File: config.mk
export PLATFORM = ihp-sg13g2
export DESIGN_NAME = can_tail_tx
export DESIGN_NICKNAME = d
export VERILOG_FILES = /design/src/rtl/can_tail_tx.sv
export SDC_FILE = /design/constraint.sdc
export NUM_CORES = 1
export LEC_CHECK = 0
export BUFFER_PORTS_ARGS = -buffer_cell sg13g2_buf_2
export CORE_AREA = 20 20 83 86
export CTS_CLUSTER_DIAMETER = 40
export DETAILED_ROUTE_END_ITERATION = 6
export DIE_AREA = 0 0 103 106
export PLACE_DENSITY = 0.8
export SLEW_MARGIN = 20
export SYNTH_ARGS = -nofsm -noshare
export SYNTH_HDL_FRONTEND = slang
export SYNTH_SLANG_ARGS = --single-unit
File: constraint.sdc
create_clock -name SP -period 1 [get_ports SP]
set_input_delay 0.2 -clock SP [delete_from_list [all_inputs] [get_ports SP]]
set_output_delay 0.2 -clock SP [all_outputs]
set_load 0.01 [all_outputs]
File: src/rtl/can_tail_tx.sv
`default_nettype none
// ============================================================================
//  Module      : can_tail_tx
//  Description : Transmit-side generator for the fixed tail of a CAN
//                data/remote frame (CRC delimiter, ACK slot, ACK delimiter,
//                EOF, intermission). Checks RX against every bit it drives
//                and, on a violation, sends an active error frame (error
//                flag followed by error delimiter).
//  Revision    : 1.0  - initial release
// ============================================================================
//  All state changes happen on the SP rising edge. The edge that enters a
//  state drives TX for that state's bit; the following edge samples RX for
//  that bit and decides the next state.
//  All length parameters must be in 1..15 (4-bit bit counter).
// ============================================================================
module can_tail_tx #(
    parameter int EOF_LEN    = 7,
    parameter int IFS_LEN    = 3,
    parameter int EFLAG_LEN  = 6,
    parameter int EDELIM_LEN = 8
) (
    input  logic SP,
    input  logic reset,
    input  logic START,
    input  logic ROLE,
    input  logic CRC_OK,
    input  logic RX,
    output logic TX,
    output logic BUSY,
    output logic DONE,
    output logic ERR_ACTIVE,
    output logic ACK_Error,
    output logic BIT_Error,
    output logic CRC_Error
);

    // Terminal counter values: a state holding N bits leaves when the
    // counter reaches N-1 on its sampling edge.
    localparam logic [3:0] c_EOF_LAST    = 4'(EOF_LEN - 1);
    localparam logic [3:0] c_IFS_LAST    = 4'(IFS_LEN - 1);
    localparam logic [3:0] c_EFLAG_LAST  = 4'(EFLAG_LEN - 1);
    localparam logic [3:0] c_EDELIM_LAST = 4'(EDELIM_LEN - 1);

    typedef enum logic [2:0] {
        S_IDLE      = 3'd0,
        S_CRC_DELIM = 3'd1,
        S_ACK_SLOT  = 3'd2,
        S_ACK_DELIM = 3'd3,
        S_EOF       = 3'd4,
        S_IFS       = 3'd5,
        S_ERR_FLAG  = 3'd6,
        S_ERR_DELIM = 3'd7
    } state_t;

    state_t     r_state;
    logic [3:0] r_cnt;

    logic w_bit_err;
    logic w_ack_err;
    logic w_crc_err;
    logic w_abort;

    // Classify the bit just sampled: which (if any) violation it represents.
    always_comb begin
        w_bit_err = 1'b0;
        w_ack_err = 1'b0;
        w_crc_err = 1'b0;
        case (r_state)
            S_CRC_DELIM: begin
                w_bit_err = ~RX;
            end
            S_ACK_SLOT: begin
                // Transmitter sends recessive and needs someone to ACK.
                // Receiver with good CRC drives dominant and must read it back.
                // Receiver with bad CRC sends recessive and ignores the bus.
                if (TX && ROLE) begin
                    w_ack_err = RX;
                end else if (!TX) begin
                    w_bit_err = RX;
                end
            end
            S_ACK_DELIM: begin
                w_bit_err = ~RX;
                // A bad receiver CRC is reported after the ACK delimiter,
                // unless the delimiter itself was already a bit error.
                w_crc_err = RX & ~ROLE & ~CRC_OK;
            end
            S_EOF: begin
                w_bit_err = ~RX;
            end
            default: begin
                w_bit_err = 1'b0;
            end
        endcase
    end

    assign w_abort = w_bit_err | w_ack_err | w_crc_err;

    // Tail / error-frame sequencer with registered bus drive and status.
    always_ff @(posedge SP) begin
        if (reset) begin
            r_state    <= S_IDLE;
            r_cnt      <= 4'd0;
            TX         <= 1'b1;
            BUSY       <= 1'b0;
            DONE       <= 1'b0;
            ERR_ACTIVE <= 1'b0;
            ACK_Error  <= 1'b1;
            BIT_Error  <= 1'b1;
            CRC_Error  <= 1'b1;
        end else begin
            DONE <= 1'b0;
            if (w_abort) begin
                // Any violation starts the active error flag on this edge.
                if (w_bit_err) BIT_Error <= 1'b0;
                if (w_ack_err) ACK_Error <= 1'b0;
                if (w_crc_err) CRC_Error <= 1'b0;
                r_state    <= S_ERR_FLAG;
                TX         <= 1'b0;
                ERR_ACTIVE <= 1'b1;
                r_cnt      <= 4'd0;
            end else begin
                case (r_state)
                    S_IDLE: begin
                        if (START) begin
                            r_state   <= S_CRC_DELIM;
                            TX        <= 1'b1;
                            BUSY      <= 1'b1;
                            ACK_Error <= 1'b1;
                            BIT_Error <= 1'b1;
                            CRC_Error <= 1'b1;
                            r_cnt     <= 4'd0;
                        end
                    end
                    S_CRC_DELIM: begin
                        r_state <= S_ACK_SLOT;
                        // Only a receiver that accepted the CRC drives the ACK.
                        TX      <= ~(~ROLE & CRC_OK);
                    end
                    S_ACK_SLOT: begin
                        r_state <= S_ACK_DELIM;
                        TX      <= 1'b1;
                    end
                    S_ACK_DELIM: begin
                        r_state <= S_EOF;
                        r_cnt   <= 4'd0;
                    end
                    S_EOF: begin
                        if (r_cnt == c_EOF_LAST) begin
                            // Last EOF bit read back recessive: frame is valid.
                            DONE    <= 1'b1;
                            r_state <= S_IFS;
                            r_cnt   <= 4'd0;
                        end else begin
                            r_cnt <= r_cnt + 4'd1;
                        end
                    end
                    S_IFS: begin
                        // A dominant bit in intermission is the next frame's
                        // start of frame, not an error: just stop early.
                        if (!RX || (r_cnt == c_IFS_LAST)) begin
                            r_state <= S_IDLE;
                            BUSY    <= 1'b0;
                            r_cnt   <= 4'd0;
                        end else begin
                            r_cnt <= r_cnt + 4'd1;
                        end
                    end
                    S_ERR_FLAG: begin
                        if (r_cnt == c_EFLAG_LAST) begin
                            r_state <= S_ERR_DELIM;
                            TX      <= 1'b1;
                            r_cnt   <= 4'd0;
                        end else begin
                            r_cnt <= r_cnt + 4'd1;
                        end
                    end
                    S_ERR_DELIM: begin
                        if (r_cnt == c_EDELIM_LAST) begin
                            r_state    <= S_IDLE;
                            BUSY       <= 1'b0;
                            ERR_ACTIVE <= 1'b0;
                            r_cnt      <= 4'd0;
                        end else begin
                            r_cnt <= r_cnt + 4'd1;
                        end
                    end
                    default: begin
                        r_state    <= S_IDLE;
                        TX         <= 1'b1;
                        BUSY       <= 1'b0;
                        ERR_ACTIVE <= 1'b0;
                        r_cnt      <= 4'd0;
                    end
                endcase
            end
        end
    end

endmodule
`default_nettype wire

After elaboration in Yosys (flattened, before gate mapping)
Index checks and enable logic that the tools add are counted.

Output and inout bits: 7. Register bits after elaboration: 14. Bits of input ports: 6. Logic and storage cells: 105.

Bitwise logic cells: 11. Reductions and logical operators: 23. Multiplexer cells: 36. Add/sub/neg operators: 1. Eq/ne operators: 24.

Operators by type and width (count): case mux 3 bit (8 select lines) (1); case mux 4 bit (6 select lines) (1); 2-to-1 mux 1 bit (20); 2-to-1 mux 4 bit (5); 2-to-1 mux 3 bit (6); != test 2 bit (second input constant) (8); != test 3 bit (second input constant) (5); AND reduction 5 bit (3); equality test 3 bit (second input constant) (4); equality test 4 x 3 -> 1 bit (second input constant) (3); AND reduction 3 bit (4); nonzero test 2 bit (4); equality test 3 x 2 -> 1 bit (second input constant) (2); NOT 1 bit (6); nonzero test 6 bit (1); OR reduction 3 bit (2); nonzero test 5 bit (1); adder 4 x 1 -> 4 bit (second input constant) (1); equality test 4 x 2 -> 1 bit (second input constant) (1); case mux 1 bit (4 select lines) (1); AND reduction 2 bit (2); AND 1 bit (3); equality test 3 x 1 -> 1 bit (second input constant) (1); zero test 3 bit (1); 8 further kinds (9).

Longest topological paths before layout
Gate-level depths: netlist (run 1).

Depth in word-level cells: 7. Gate-level depth with buffers: 6. Depth with buffers taken out: 5.

Worst setup path before layout (run 1)
Ideal clock, no wire load.

Path type: register -> register. Start point: register r_state[1]. End point: register r_cnt[0]. Clock period less this slack: 1.031 ns. Arrival time: 0.896 ns. Buffers on the path: 1. Cell stages (with the launch flop): 7. Data required time: 0.865 ns. Library setup time: 0.135 ns. Slack: -0.031 ns. Path through: dfrbpq_1 buf_16 inv_8 o21ai_1 a221oi_1 nand2_2 nor4_2.

Word-level cells in the longest chain between the ends: 6. Elaborated cells on any way between the ends: 19. Those cells by class: eq/ne: 8; mux: 4; bitwise: 2; reduce/logical: 5.

RTL lines: from (decl) (line 55) `state_t r_state;`; from (signal assigned) (line 102) `r_state <= S_IDLE;`; from (signal assigned) (line 118) `r_state <= S_ERR_FLAG;`; from (signal assigned) (line 126) `r_state <= S_CRC_DELIM;`; equality test 3 bit (tied with other cells) (line 68, 123); OR reduction 3 bit (no line); case mux 1 bit (2 select lines) (line 68) `case (r_state)`; bitwise OR 1 bit (2 in a row) (line 97) `assign w_abort = w_bit_err | w_ack_err | w_crc_err;`; OR reduction 2 bit (no line); to (signal assigned) (line 155) `r_cnt <= r_cnt + 4'd1;`; to (signal assigned) (line 166) `r_cnt <= r_cnt + 4'd1;`; to (signal assigned) (line 175) `r_cnt <= r_cnt + 4'd1;`; to (decl) (line 56) `logic [3:0] r_cnt;`.

Parallel ways exist; a longest one is shown, timed or not. A chain may end at the register's enable or synchronous reset.

Worst setup path in the final report (run 1)
Start point: register r_state[1]. End point: register r_cnt[1].

Same word-level chain as after synthesis.

==> results.py, run 1 <==
metrics = {
    "placement": {
        "portBuffers": 12,
        "dpl_worst_slack_ps": -94.0,
        "place_hpwl_mm": 2.98,
        "dp_cells": 182,
        "gp_congestion": 0.473,
    },
    "worst_setup_path": {
        "cp_max_fo": 6,
        "crit_arrival_ps": 1150,
        "crit_type": "reg -> reg",
        "crit_path_start_kind": "flip-flop",
        "endpoint_kind": "flip-flop",
        "cp.required_ps": 1060,
    },
    "clocking": {
        "cts_tree": "built",
        "ctsHtreeMaxLevel": 1,
        "cts_buffers": 3,
        "cts.sinks": 14,
        "root_buffer": "buf_2",
        "holdBufCountCts": 0,
        "clk_pin_slew_ps": 80,
        "cts_max_path_buffers": 2,
        "clock_latency_ps": 180,
    },
    "floorplan": {
        "ioPinCount": 13,
        "core_sq_um": 3770,
        "row_count": 16,
        "fp.dieW_microns": 103,
        "nWellTaps": 0,
        "die_h_microns": 106,
        "die_area_sq_um": 10900,
        "initial_core_util_pct": 49.2,
    },
    "worst_hold_path": {
        "hold_class": "in -> reg",
    },
    "timing": {
        "min_period_ps": 1100,
        "max_slew_margin_pct": 92.3,
        "fin_crit_sh_pct": 110,
        "worst_pin_slew_ps": 193,
        "layout_setup_ws_ps": -98.1,
        "report.final.setup_viol": 7,
        "finalHoldViolCount": 0,
        "fin_skew_ps": 1.96,
        "fmax_mhz": 911,
        "final_max_slew_viol_count": 0,
        "rsz0062_at_grt": "true",
        "drv_fanout": 0,
    },
    "logic_synthesis": {
        "yosysUniqueCellTypes": 28,
        "synth_top_cells_by_area": "dfrbpq_1 (37%), o21ai_1 (7.8%), nand3_1 (4.9%)",
        "yosysMostFrequentCell": "o21ai_1",
        "synth_top_area_share_pct": 37.0,
        "synthTopCellsByCount": "o21ai_1 (16), dfrbpq_1 (14), nand2_1 (12), nor2_1 (12), nand3_1 (10)",
        "postSynthAreaPerCell_sq_um": 13.9,
        "syn_inst": 134,
        "syn_area_sq_um": 1860,
        "ys_warn_count": 1,
        "synth_seq_cells": 14,
        "yosysTopAreaCell": "dfrbpq_1",
        "synth_ff_type": "dfrbpq_1",
        "ys_seq_area_share_pct": 37.0,
    },
    "power": {
        "internal_power_mw": 1.70,
        "seqPwrFrac_pct": 38.3,
        "netSwitchingPower_mw": 1.01,
        "power_frac_comb_pct": 55.0,
        "pwr_density_cell_nw_per_um2": 1090,
        "p_leak_nw": 98.0,
        "clockPowerShare_pct": 6.7,
        "swShare_pct": 37.3,
        "ir_drop_v": 0.00789,
    },
    "grt": {
        "globalRouteTotalUtil_pct": 5.27,
        "grt_pass1_wl_mm": 6.50,
        "antenna_found_initial": 0,
        "grt_max_degree": 9,
        "globalRoute.totalOverflow": 0,
        "grt_pass1_vias": 1123,
    },
    "final_layout": {
        "drive_gt1_share_pct": 23.5,
        "fin_cells": 200,
        "ff_latch_area_sq_um": 695,
        "antenna_cells": 0,
        "multi_input_area_sq_um": 1070,
        "nets": 208,
        "area_growth_pct": 33.2,
        "nFillCells": 185,
    },
    "routing": {
        "antenna_left": 0,
        "totalWireLength_mm": 4.56,
        "wl_metal2_mm": 2.13,
        "drc": 0,
        "dr_wl_metal3_mm": 1.78,
        "drtIter0Drc": 145,
        "via_per_inst": 6.42,
        "wl_metal4_microns": 624,
        "dr_total_vias": 1284,
        "drt-pass1-iter-count": 4,
        "post_drt_wl_per_cell_microns": 22.8,
    },
    "status": {
        "status": "finished with violations",
        "violations": "negative setup slack",
    },
    "run": {
        "drv_cap": 0,
    },
}
[critical path, stage by stage (launching register included)]
cell and delay (ps):
dfrbpq_2 280, nand2b_2 130, nor3_2 40, a221oi_1 90
buf_2 130, nand2_2 100, buf_1 100, nor3_1 100
[through the flow]
| step | hold WS (ps) | instance area, sq um | total power [mW] | utilization (%) | setup TNS [ps] |
|---|---|---|---|---|---|
| 2_1_floorplan | 253 | 1950 | 1.80 | - | 0 |
| 3_3_place_gp | 289 | 2210 | 2.16 | 58.6 | -98.9 |
| 3_5_place_dp | 296 | 2210 | 2.18 | 58.6 | -468 |
| 4_1_cts | 165 | 2300 | 2.44 | 60.9 | -151 |
| 5_1_grt | 162 | 2470 | 2.86 | 65.5 | -936 |
| 6_report | 170 | 2470 | 2.71 | 65.5 | -417 |
[area by class of cell]
| class | instances | area share, % |
|---|---|---|
| clock buffers | 3 | 1.10 |
| inverters | 7 | 2.05 |
| multi-input cells | 105 | 43.3 |
| flip-flops and latches | 14 | 28.1 |
| tie cells | 14 | 4.11 |
| repair buffers | 57 | 21.3 |
[timing repair]
item	CTS	global route
setup buffers	3	13
pin swaps	6	13
resized for setup	8	16
hold endpoints to repair	0	0
setup endpoints to repair	12	13
[state kept, by name, indices dropped and copies added, names as in the netlist]
signal and count:
ACK_Error 1, BIT_Error 1, BUSY 1, CRC_Error 1
DONE 1, ERR_ACTIVE 1, TX 1, r_cnt 4
r_state 3
[cells in the final DEF (no fill, tap or decap), drive strengths merged, types with 5 or more instances in the layout]
master,synthesis,final
a21o,5,5
a21oi,7,7
buf,7,60
dfrbpq,14,14
inv,7,7
nand2,13,13
nand2b,9,9
nand3,10,10
nor2,12,12
nor2b,5,5
nor3,6,6
nor4,6,6
o21ai,16,16
tiehi,1,14
[power groups by stage]
stage | Sequential [mW] | Combinational [mW] | Clock [mW]
2_1_floorplan | 1.00 | 0.804 | 0
3_3_place_gp | 1.03 | 1.13 | 0
5_1_grt | 1.04 | 1.62 | 0.200
3_5_place_dp | 1.03 | 1.15 | 0
6_report | 1.04 | 1.49 | 0.180
4_1_cts | 1.03 | 1.22 | 0.183
[per-layer routing]
layer	share of wire (%)	GRT usage, %
Metal4	14	0.460
Metal5	0.66	0
Metal3	39	7.34
Metal2	47	14.4
[path summary, 6_finish.rpt]
check,start,end,slack (ps),cells after the start
max reg2reg,r_state[1],r_cnt[1],-100,7
min reg2reg,BUSY,BUSY,310,2
max,r_state[1],r_cnt[1],-100,7
min,reset,ERR_ACTIVE,170,2
[kinds of logic (layout without fill, tap and decap cells)]
kind of cell,count (synthesis),after routing,synth area share [%]
simple gates,68,68,33.1
flops,14,14,37.0
compound gates,35,35,19.5
xor+xnor,2,2,1.56
buf+inv,14,67,8.41
other cells,1,14,0.391
Note: power is estimated with default switching activity, not from simulation.
==> inputs of run 2 (changes only) <==
PLACE_DENSITY = 0.7   (was 0.8)
SKIP_CTS_REPAIR_TIMING = 1   (was unset)
TNS_END_PERCENT = 20   (was unset)
==> run 2 against run 1 <==
Against the previous run: the flow still finishes with violations (negative setup slack); design area decreased by 6.2%; sequential cell count unchanged; final cell count decreased by 6.5%; fmax increased by 8.1%; via count decreased by 13%; sequential power about the same; worst setup slack improved by 82 ps; clock skew increased by 5.6 ps; critical path type unchanged; critical endpoint unchanged; largest cell class unchanged.
==> results.py, run 2 (same netlist as run 1, synthesis figures left out) <==
metrics = {
    "status": {
        "status": "finished with violations",
        "violations": "negative setup slack",
    },
    "placement": {
        "dpl_worst_slack_ps": -65.9,
        "portBuffers": 12,
        "place_hpwl_mm": 3.19,
        "dp_cells": 184,
        "gp_congestion": 0.487,
    },
    "routing": {
        "totalWireLength_mm": 3.91,
        "drc": 0,
        "dr_total_vias": 1122,
        "drtIter0Drc": 131,
        "via_per_inst": 6.00,
        "post_drt_wl_per_cell_microns": 20.9,
        "drt-pass1-iter-count": 4,
        "antenna_left": 0,
    },
    "final_layout": {
        "multi_input_area_sq_um": 1040,
        "area_growth_pct": 24.9,
        "drive_gt1_share_pct": 18.7,
        "reg_top3": "r_cnt x4, r_state x3",
        "fin_cells": 187,
        "largest-register": "r_cnt",
        "largest_reg_flops": 4,
        "nFillCells": 226,
        "antenna_cells": 0,
        "nets": 195,
        "final_common_cell": "buf_1",
        "ff_latch_area_sq_um": 691,
        "final_cell_mix": "buf_1 (24), buf_2 (18), o21ai_1 (16)",
    },
    "floorplan": {
        "ioPinCount": 13,
        "initial_core_util_pct": 49.2,
        "nWellTaps": 0,
        "die_h_microns": 106,
        "fp.dieW_microns": 103,
        "core_sq_um": 3770,
        "die_area_sq_um": 10900,
        "row_count": 16,
    },
    "power": {
        "swShare_pct": 36.8,
        "netSwitchingPower_mw": 0.906,
        "pwr_density_cell_nw_per_um2": 1060,
        "clockPowerShare_pct": 7.0,
        "seqPwrFrac_pct": 42.2,
        "p_leak_nw": 98.8,
        "power_frac_comb_pct": 50.8,
        "internal_power_mw": 1.56,
        "p_total_mw": 2.46,
        "ir_drop_v": 0.00990,
    },
    "worst_setup_path": {
        "cp.required_ps": 1070,
        "r2r_start": "r_cnt[3]",
        "crit_path_start_kind": "flip-flop",
        "crit_start": "r_cnt[3]",
        "endpoint_kind": "flip-flop",
        "crit_type": "reg -> reg",
        "crit_arrival_ps": 1090,
        "reg2reg_slack_ps": -20,
        "cp_max_fo": 4,
    },
    "worst_hold_path": {
        "hold_start": "reset",
        "hold_class": "in -> reg",
    },
    "timing": {
        "fin_crit_sh_pct": 102,
        "fin_tns_setup_ps": -23.7,
        "report.final.setup_viol": 2,
        "fmax_mhz": 984,
        "layout_setup_ws_ps": -15.9,
        "min_period_ps": 1020,
        "finalHoldViolCount": 0,
        "final_max_slew_viol_count": 0,
        "max_slew_margin_pct": 92.5,
        "holdWs_ps": 159,
        "rsz0062_at_grt": "true",
        "worst_pin_slew_ps": 187,
        "fin_skew_ps": 7.52,
        "drv_fanout": 0,
    },
    "clocking": {
        "clk_pin_slew_ps": 80,
        "cts_buffers": 3,
        "cts_max_path_buffers": 2,
        "cts_tree": "built",
        "root_buffer": "buf_2",
        "ctsHtreeMaxLevel": 1,
        "cts.sinks": 14,
        "clock_latency_ps": 180,
    },
    "run": {
        "drv_cap": 0,
    },
    "grt": {
        "grt_max_degree": 9,
        "globalRoute.totalOverflow": 0,
        "grt_pass1_wl_mm": 6.03,
        "antenna_found_initial": 0,
        "grt_pass1_vias": 1081,
        "globalRouteTotalUtil_pct": 4.98,
    },
}
-- run 2: cell types whose count changed in the layout (fill, tap and decap cells not counted), moves of 2 or more --
| cell | delta |
|---|---|
| nor2_2 | -2 |
| dfrbpq_1 | +2 |
| nand2b_1 | +3 |
| buf_8 | -2 |
| nor2_1 | +2 |
| buf_4 | +2 |
| nand2b_2 | -3 |
| buf_1 | -10 |
| dfrbpq_2 | -2 |
| a21oi_1 | +2 |
| buf_2 | -3 |
| a21oi_2 | -2 |
-- run 2: through the flow --
step / utilization [%] / instance area, sq um
floorplan: - / 1950
global placement: 58.8 / 2220
detailed placement: 58.8 / 2220
CTS: 59.5 / 2240
global route: 61.4 / 2320
finish: 61.4 / 2320
-- run 2: metal layers --
layer   wire (microns)  GRT usage (%)  vias to the layer above
Metal1               -              -                      577
Metal2            1970           12.9                      509
Metal3            1750           7.77                       36
Metal4             183              0                        0
Metal5               0              0                        -
-- run 2: worst max-delay path: stages, from the launching register on --
cell	delay, ps
dfrbpq_1	220
or2_1	160
o21ai_1	170
a21oi_2	120
o21ai_1	170
nor3_2	70
-- run 2: worst paths after layout --
path              depth (start not counted)         end
hold reg to reg                           2   BIT_Error
setup reg to reg                          5    r_cnt[1]
setup / recovery                          5    r_cnt[1]
hold / removal                            2  r_state[1]
-- run 2: area by class of cell --
| cell class | count | area share [%] |
|---|---|---|
| Multi-Input combinational cell | 105 | 44.8 |
| Sequential cell | 14 | 29.8 |
| Timing Repair Buffer | 44 | 17.7 |
| Tie cell | 14 | 4.38 |
| Inverter | 7 | 2.19 |
| Clock buffer | 3 | 1.17 |
-- run 2: power groups by stage --
| stage | combinational, mW | sequential [mW] | clock, mW |
|---|---|---|---|
| finish | 1.25 | 1.04 | 0.173 |
| global route | 1.36 | 1.06 | 0.197 |
| CTS | 1.14 | 1.02 | 0.178 |
| detailed placement | 1.14 | 1.04 | 0 |
| global placement | 1.12 | 1.03 | 0 |
| floorplan | 0.804 | 1.00 | 0 |
==> inputs of run 3 (changes only) <==
CTS_BUF_LIST = sg13g2_buf_8   (was unset)
RECOVER_POWER = 50   (was unset)
==> run 3 against run 2 <==
Against the previous run: the run now ends clean; non-clock buffer count grew 3; sequential cell count is the same; wire length grew 7.4%; final cell count grew 1.6%; combinational power grew 9.6%; via count grew 4.5%; clock power grew 100%; total power grew 13%; die area is the same; worst hold slack gained 62 ps; sequential share of layout area shrank 1.5 points; register-to-register slack gained 20 ps; critical endpoint unchanged; largest cell class unchanged; largest power group unchanged.
==> results.py, run 3 (same netlist as run 1, synthesis figures left out) <==
metrics = {
    "final_layout": {
        "final_common_cell": "buf_1",
        "antenna_cells": 0,
        "final_cell_mix": "buf_1 (31), o21ai_1 (16), tiehi (14)",
        "largest_reg_flops": 4,
        "drive_gt1_share_pct": 20.5,
        "stdcell_area_sq_um": 2450,
        "reg_top3": "r_cnt x4, r_state x3",
        "fin_util_pct": 65.0,
        "nets": 198,
        "largest-register": "r_cnt",
        "area_growth_pct": 32.1,
    },
    "timing": {
        "finalHoldViolCount": 0,
        "min_period_ps": 999,
        "max_slew_margin_pct": 91.1,
        "worst_pin_slew_ps": 222,
        "fin_tns_setup_ps": 0,
        "final_max_slew_viol_count": 0,
        "holdWs_ps": 221,
        "fmax_mhz": 1000,
        "fin_crit_sh_pct": 99.9,
        "drv_fanout": 0,
        "rsz0062_at_grt": "true",
        "report.final.setup_viol": 0,
        "fin_skew_ps": 2.78,
    },
    "worst_setup_path": {
        "cp_cell_sequence": "or2_1 > o21ai_1 > a21oi_2 > o21ai_1 > nor3_2",
        "crit_arrival_ps": 1010,
        "cp.required_ps": 1010,
        "cpMostUsedCell": "o21ai_1",
        "crit_start": "r_cnt[3]",
        "crit_slowest_cell": "dfrbpq_2",
        "endpoint_kind": "flip-flop",
        "r2r_start": "r_cnt[3]",
        "cp_max_fo": 4,
        "crit_type": "reg -> reg",
        "cpPeakStageDelay_ps": 190,
        "crit_path_start_kind": "flip-flop",
    },
    "placement": {
        "place_hpwl_mm": 3.19,
        "gp_congestion": 0.487,
        "placed_cell_area_sq_um": 2220,
        "portBuffers": 12,
    },
    "run": {
        "drv_cap": 0,
    },
    "clocking": {
        "cts_buffers": 3,
        "clock_latency_ps": 130,
        "clk_pin_slew_ps": 30,
        "cts_tree": "built",
        "root_buffer": "buf_8",
        "cts.sinks": 14,
        "cts_max_path_buffers": 2,
        "ctsHtreeMaxLevel": 1,
    },
    "power": {
        "pwr_density_cell_nw_per_um2": 1140,
        "ir_drop_v": 0.00858,
        "p_leak_nw": 94.5,
    },
    "grt": {
        "globalRoute.totalOverflow": 0,
        "grt_max_degree": 9,
        "grt_pass1_vias": 1085,
        "globalRouteTotalUtil_pct": 5.08,
        "antenna_found_initial": 0,
        "grt_pass1_wl_mm": 6.11,
    },
    "worst_hold_path": {
        "hold_start": "reset",
        "hold_class": "in -> reg",
    },
    "floorplan": {
        "nWellTaps": 0,
        "die_h_microns": 106,
        "fp.dieW_microns": 103,
        "ioPinCount": 13,
        "row_count": 16,
        "initial_core_util_pct": 49.2,
        "core_sq_um": 3770,
        "die_area_sq_um": 10900,
    },
    "routing": {
        "dr_wl_metal3_mm": 1.84,
        "post_drt_wl_per_cell_microns": 22.1,
        "antenna_left": 0,
        "drtIter0Drc": 129,
        "drt-pass1-iter-count": 4,
        "dr_total_vias": 1173,
        "wl_metal4_microns": 214,
        "via_per_inst": 6.17,
        "totalWireLength_mm": 4.20,
        "drc": 0,
        "wl_metal2_mm": 2.14,
    },
    "status": {
        "status": "completed",
    },
}
[run 3: final timing paths]
check | to | slack (ps) | cells after the start
worst min register to register | BIT_Error | 300 | 2
worst max-delay path | r_cnt[1] | 1 | 5
worst min-delay path | r_state[1] | 220 | 2
worst max register to register | r_cnt[1] | 1 | 5
[run 3: area by class of cell]
cell class	count	area, sq um
fill	213	1320
multi-input combinational	105	1080
sequential	14	693
timing repair buffer	47	457
tie	14	102
clock buffer	3	70.8
inverter	7	52.6
[run 3: metal layers]
metal | vias to the layer above | track usage, % | part of all wire (%)
Metal4 | 0 | 0 | 5.1
Metal1 | 584 | - | -
Metal2 | 548 | 13.2 | 51
Metal5 | - | 0 | 0
Metal3 | 41 | 7.87 | 44
[run 3: metrics by stage]
step | power, mW | setup WS, ps | cells
floorplan | 1.80 | 5.84 | 147
global placement | 2.15 | -23.5 | 184
detailed placement | 2.17 | -65.9 | 184
CTS | 2.53 | -82.6 | 187
global route | 2.94 | -52.7 | 190
finish | 2.79 | 1.38 | 190
[run 3: worst max-delay path, delay by kind of cell (launching register included)]
kind	cells	cell delay [ps]
DFF	1	190
and+or+nand+nor	2	220
AOI/OAI and AO/OA	3	460
[run 3: report_power, final]
group | total, mW | switching (mW) | internal (mW)
Sequential | 1.07 | 0.124 | 0.946
Clock | 0.354 | 0.132 | 0.222
Combinational | 1.37 | 0.727 | 0.640
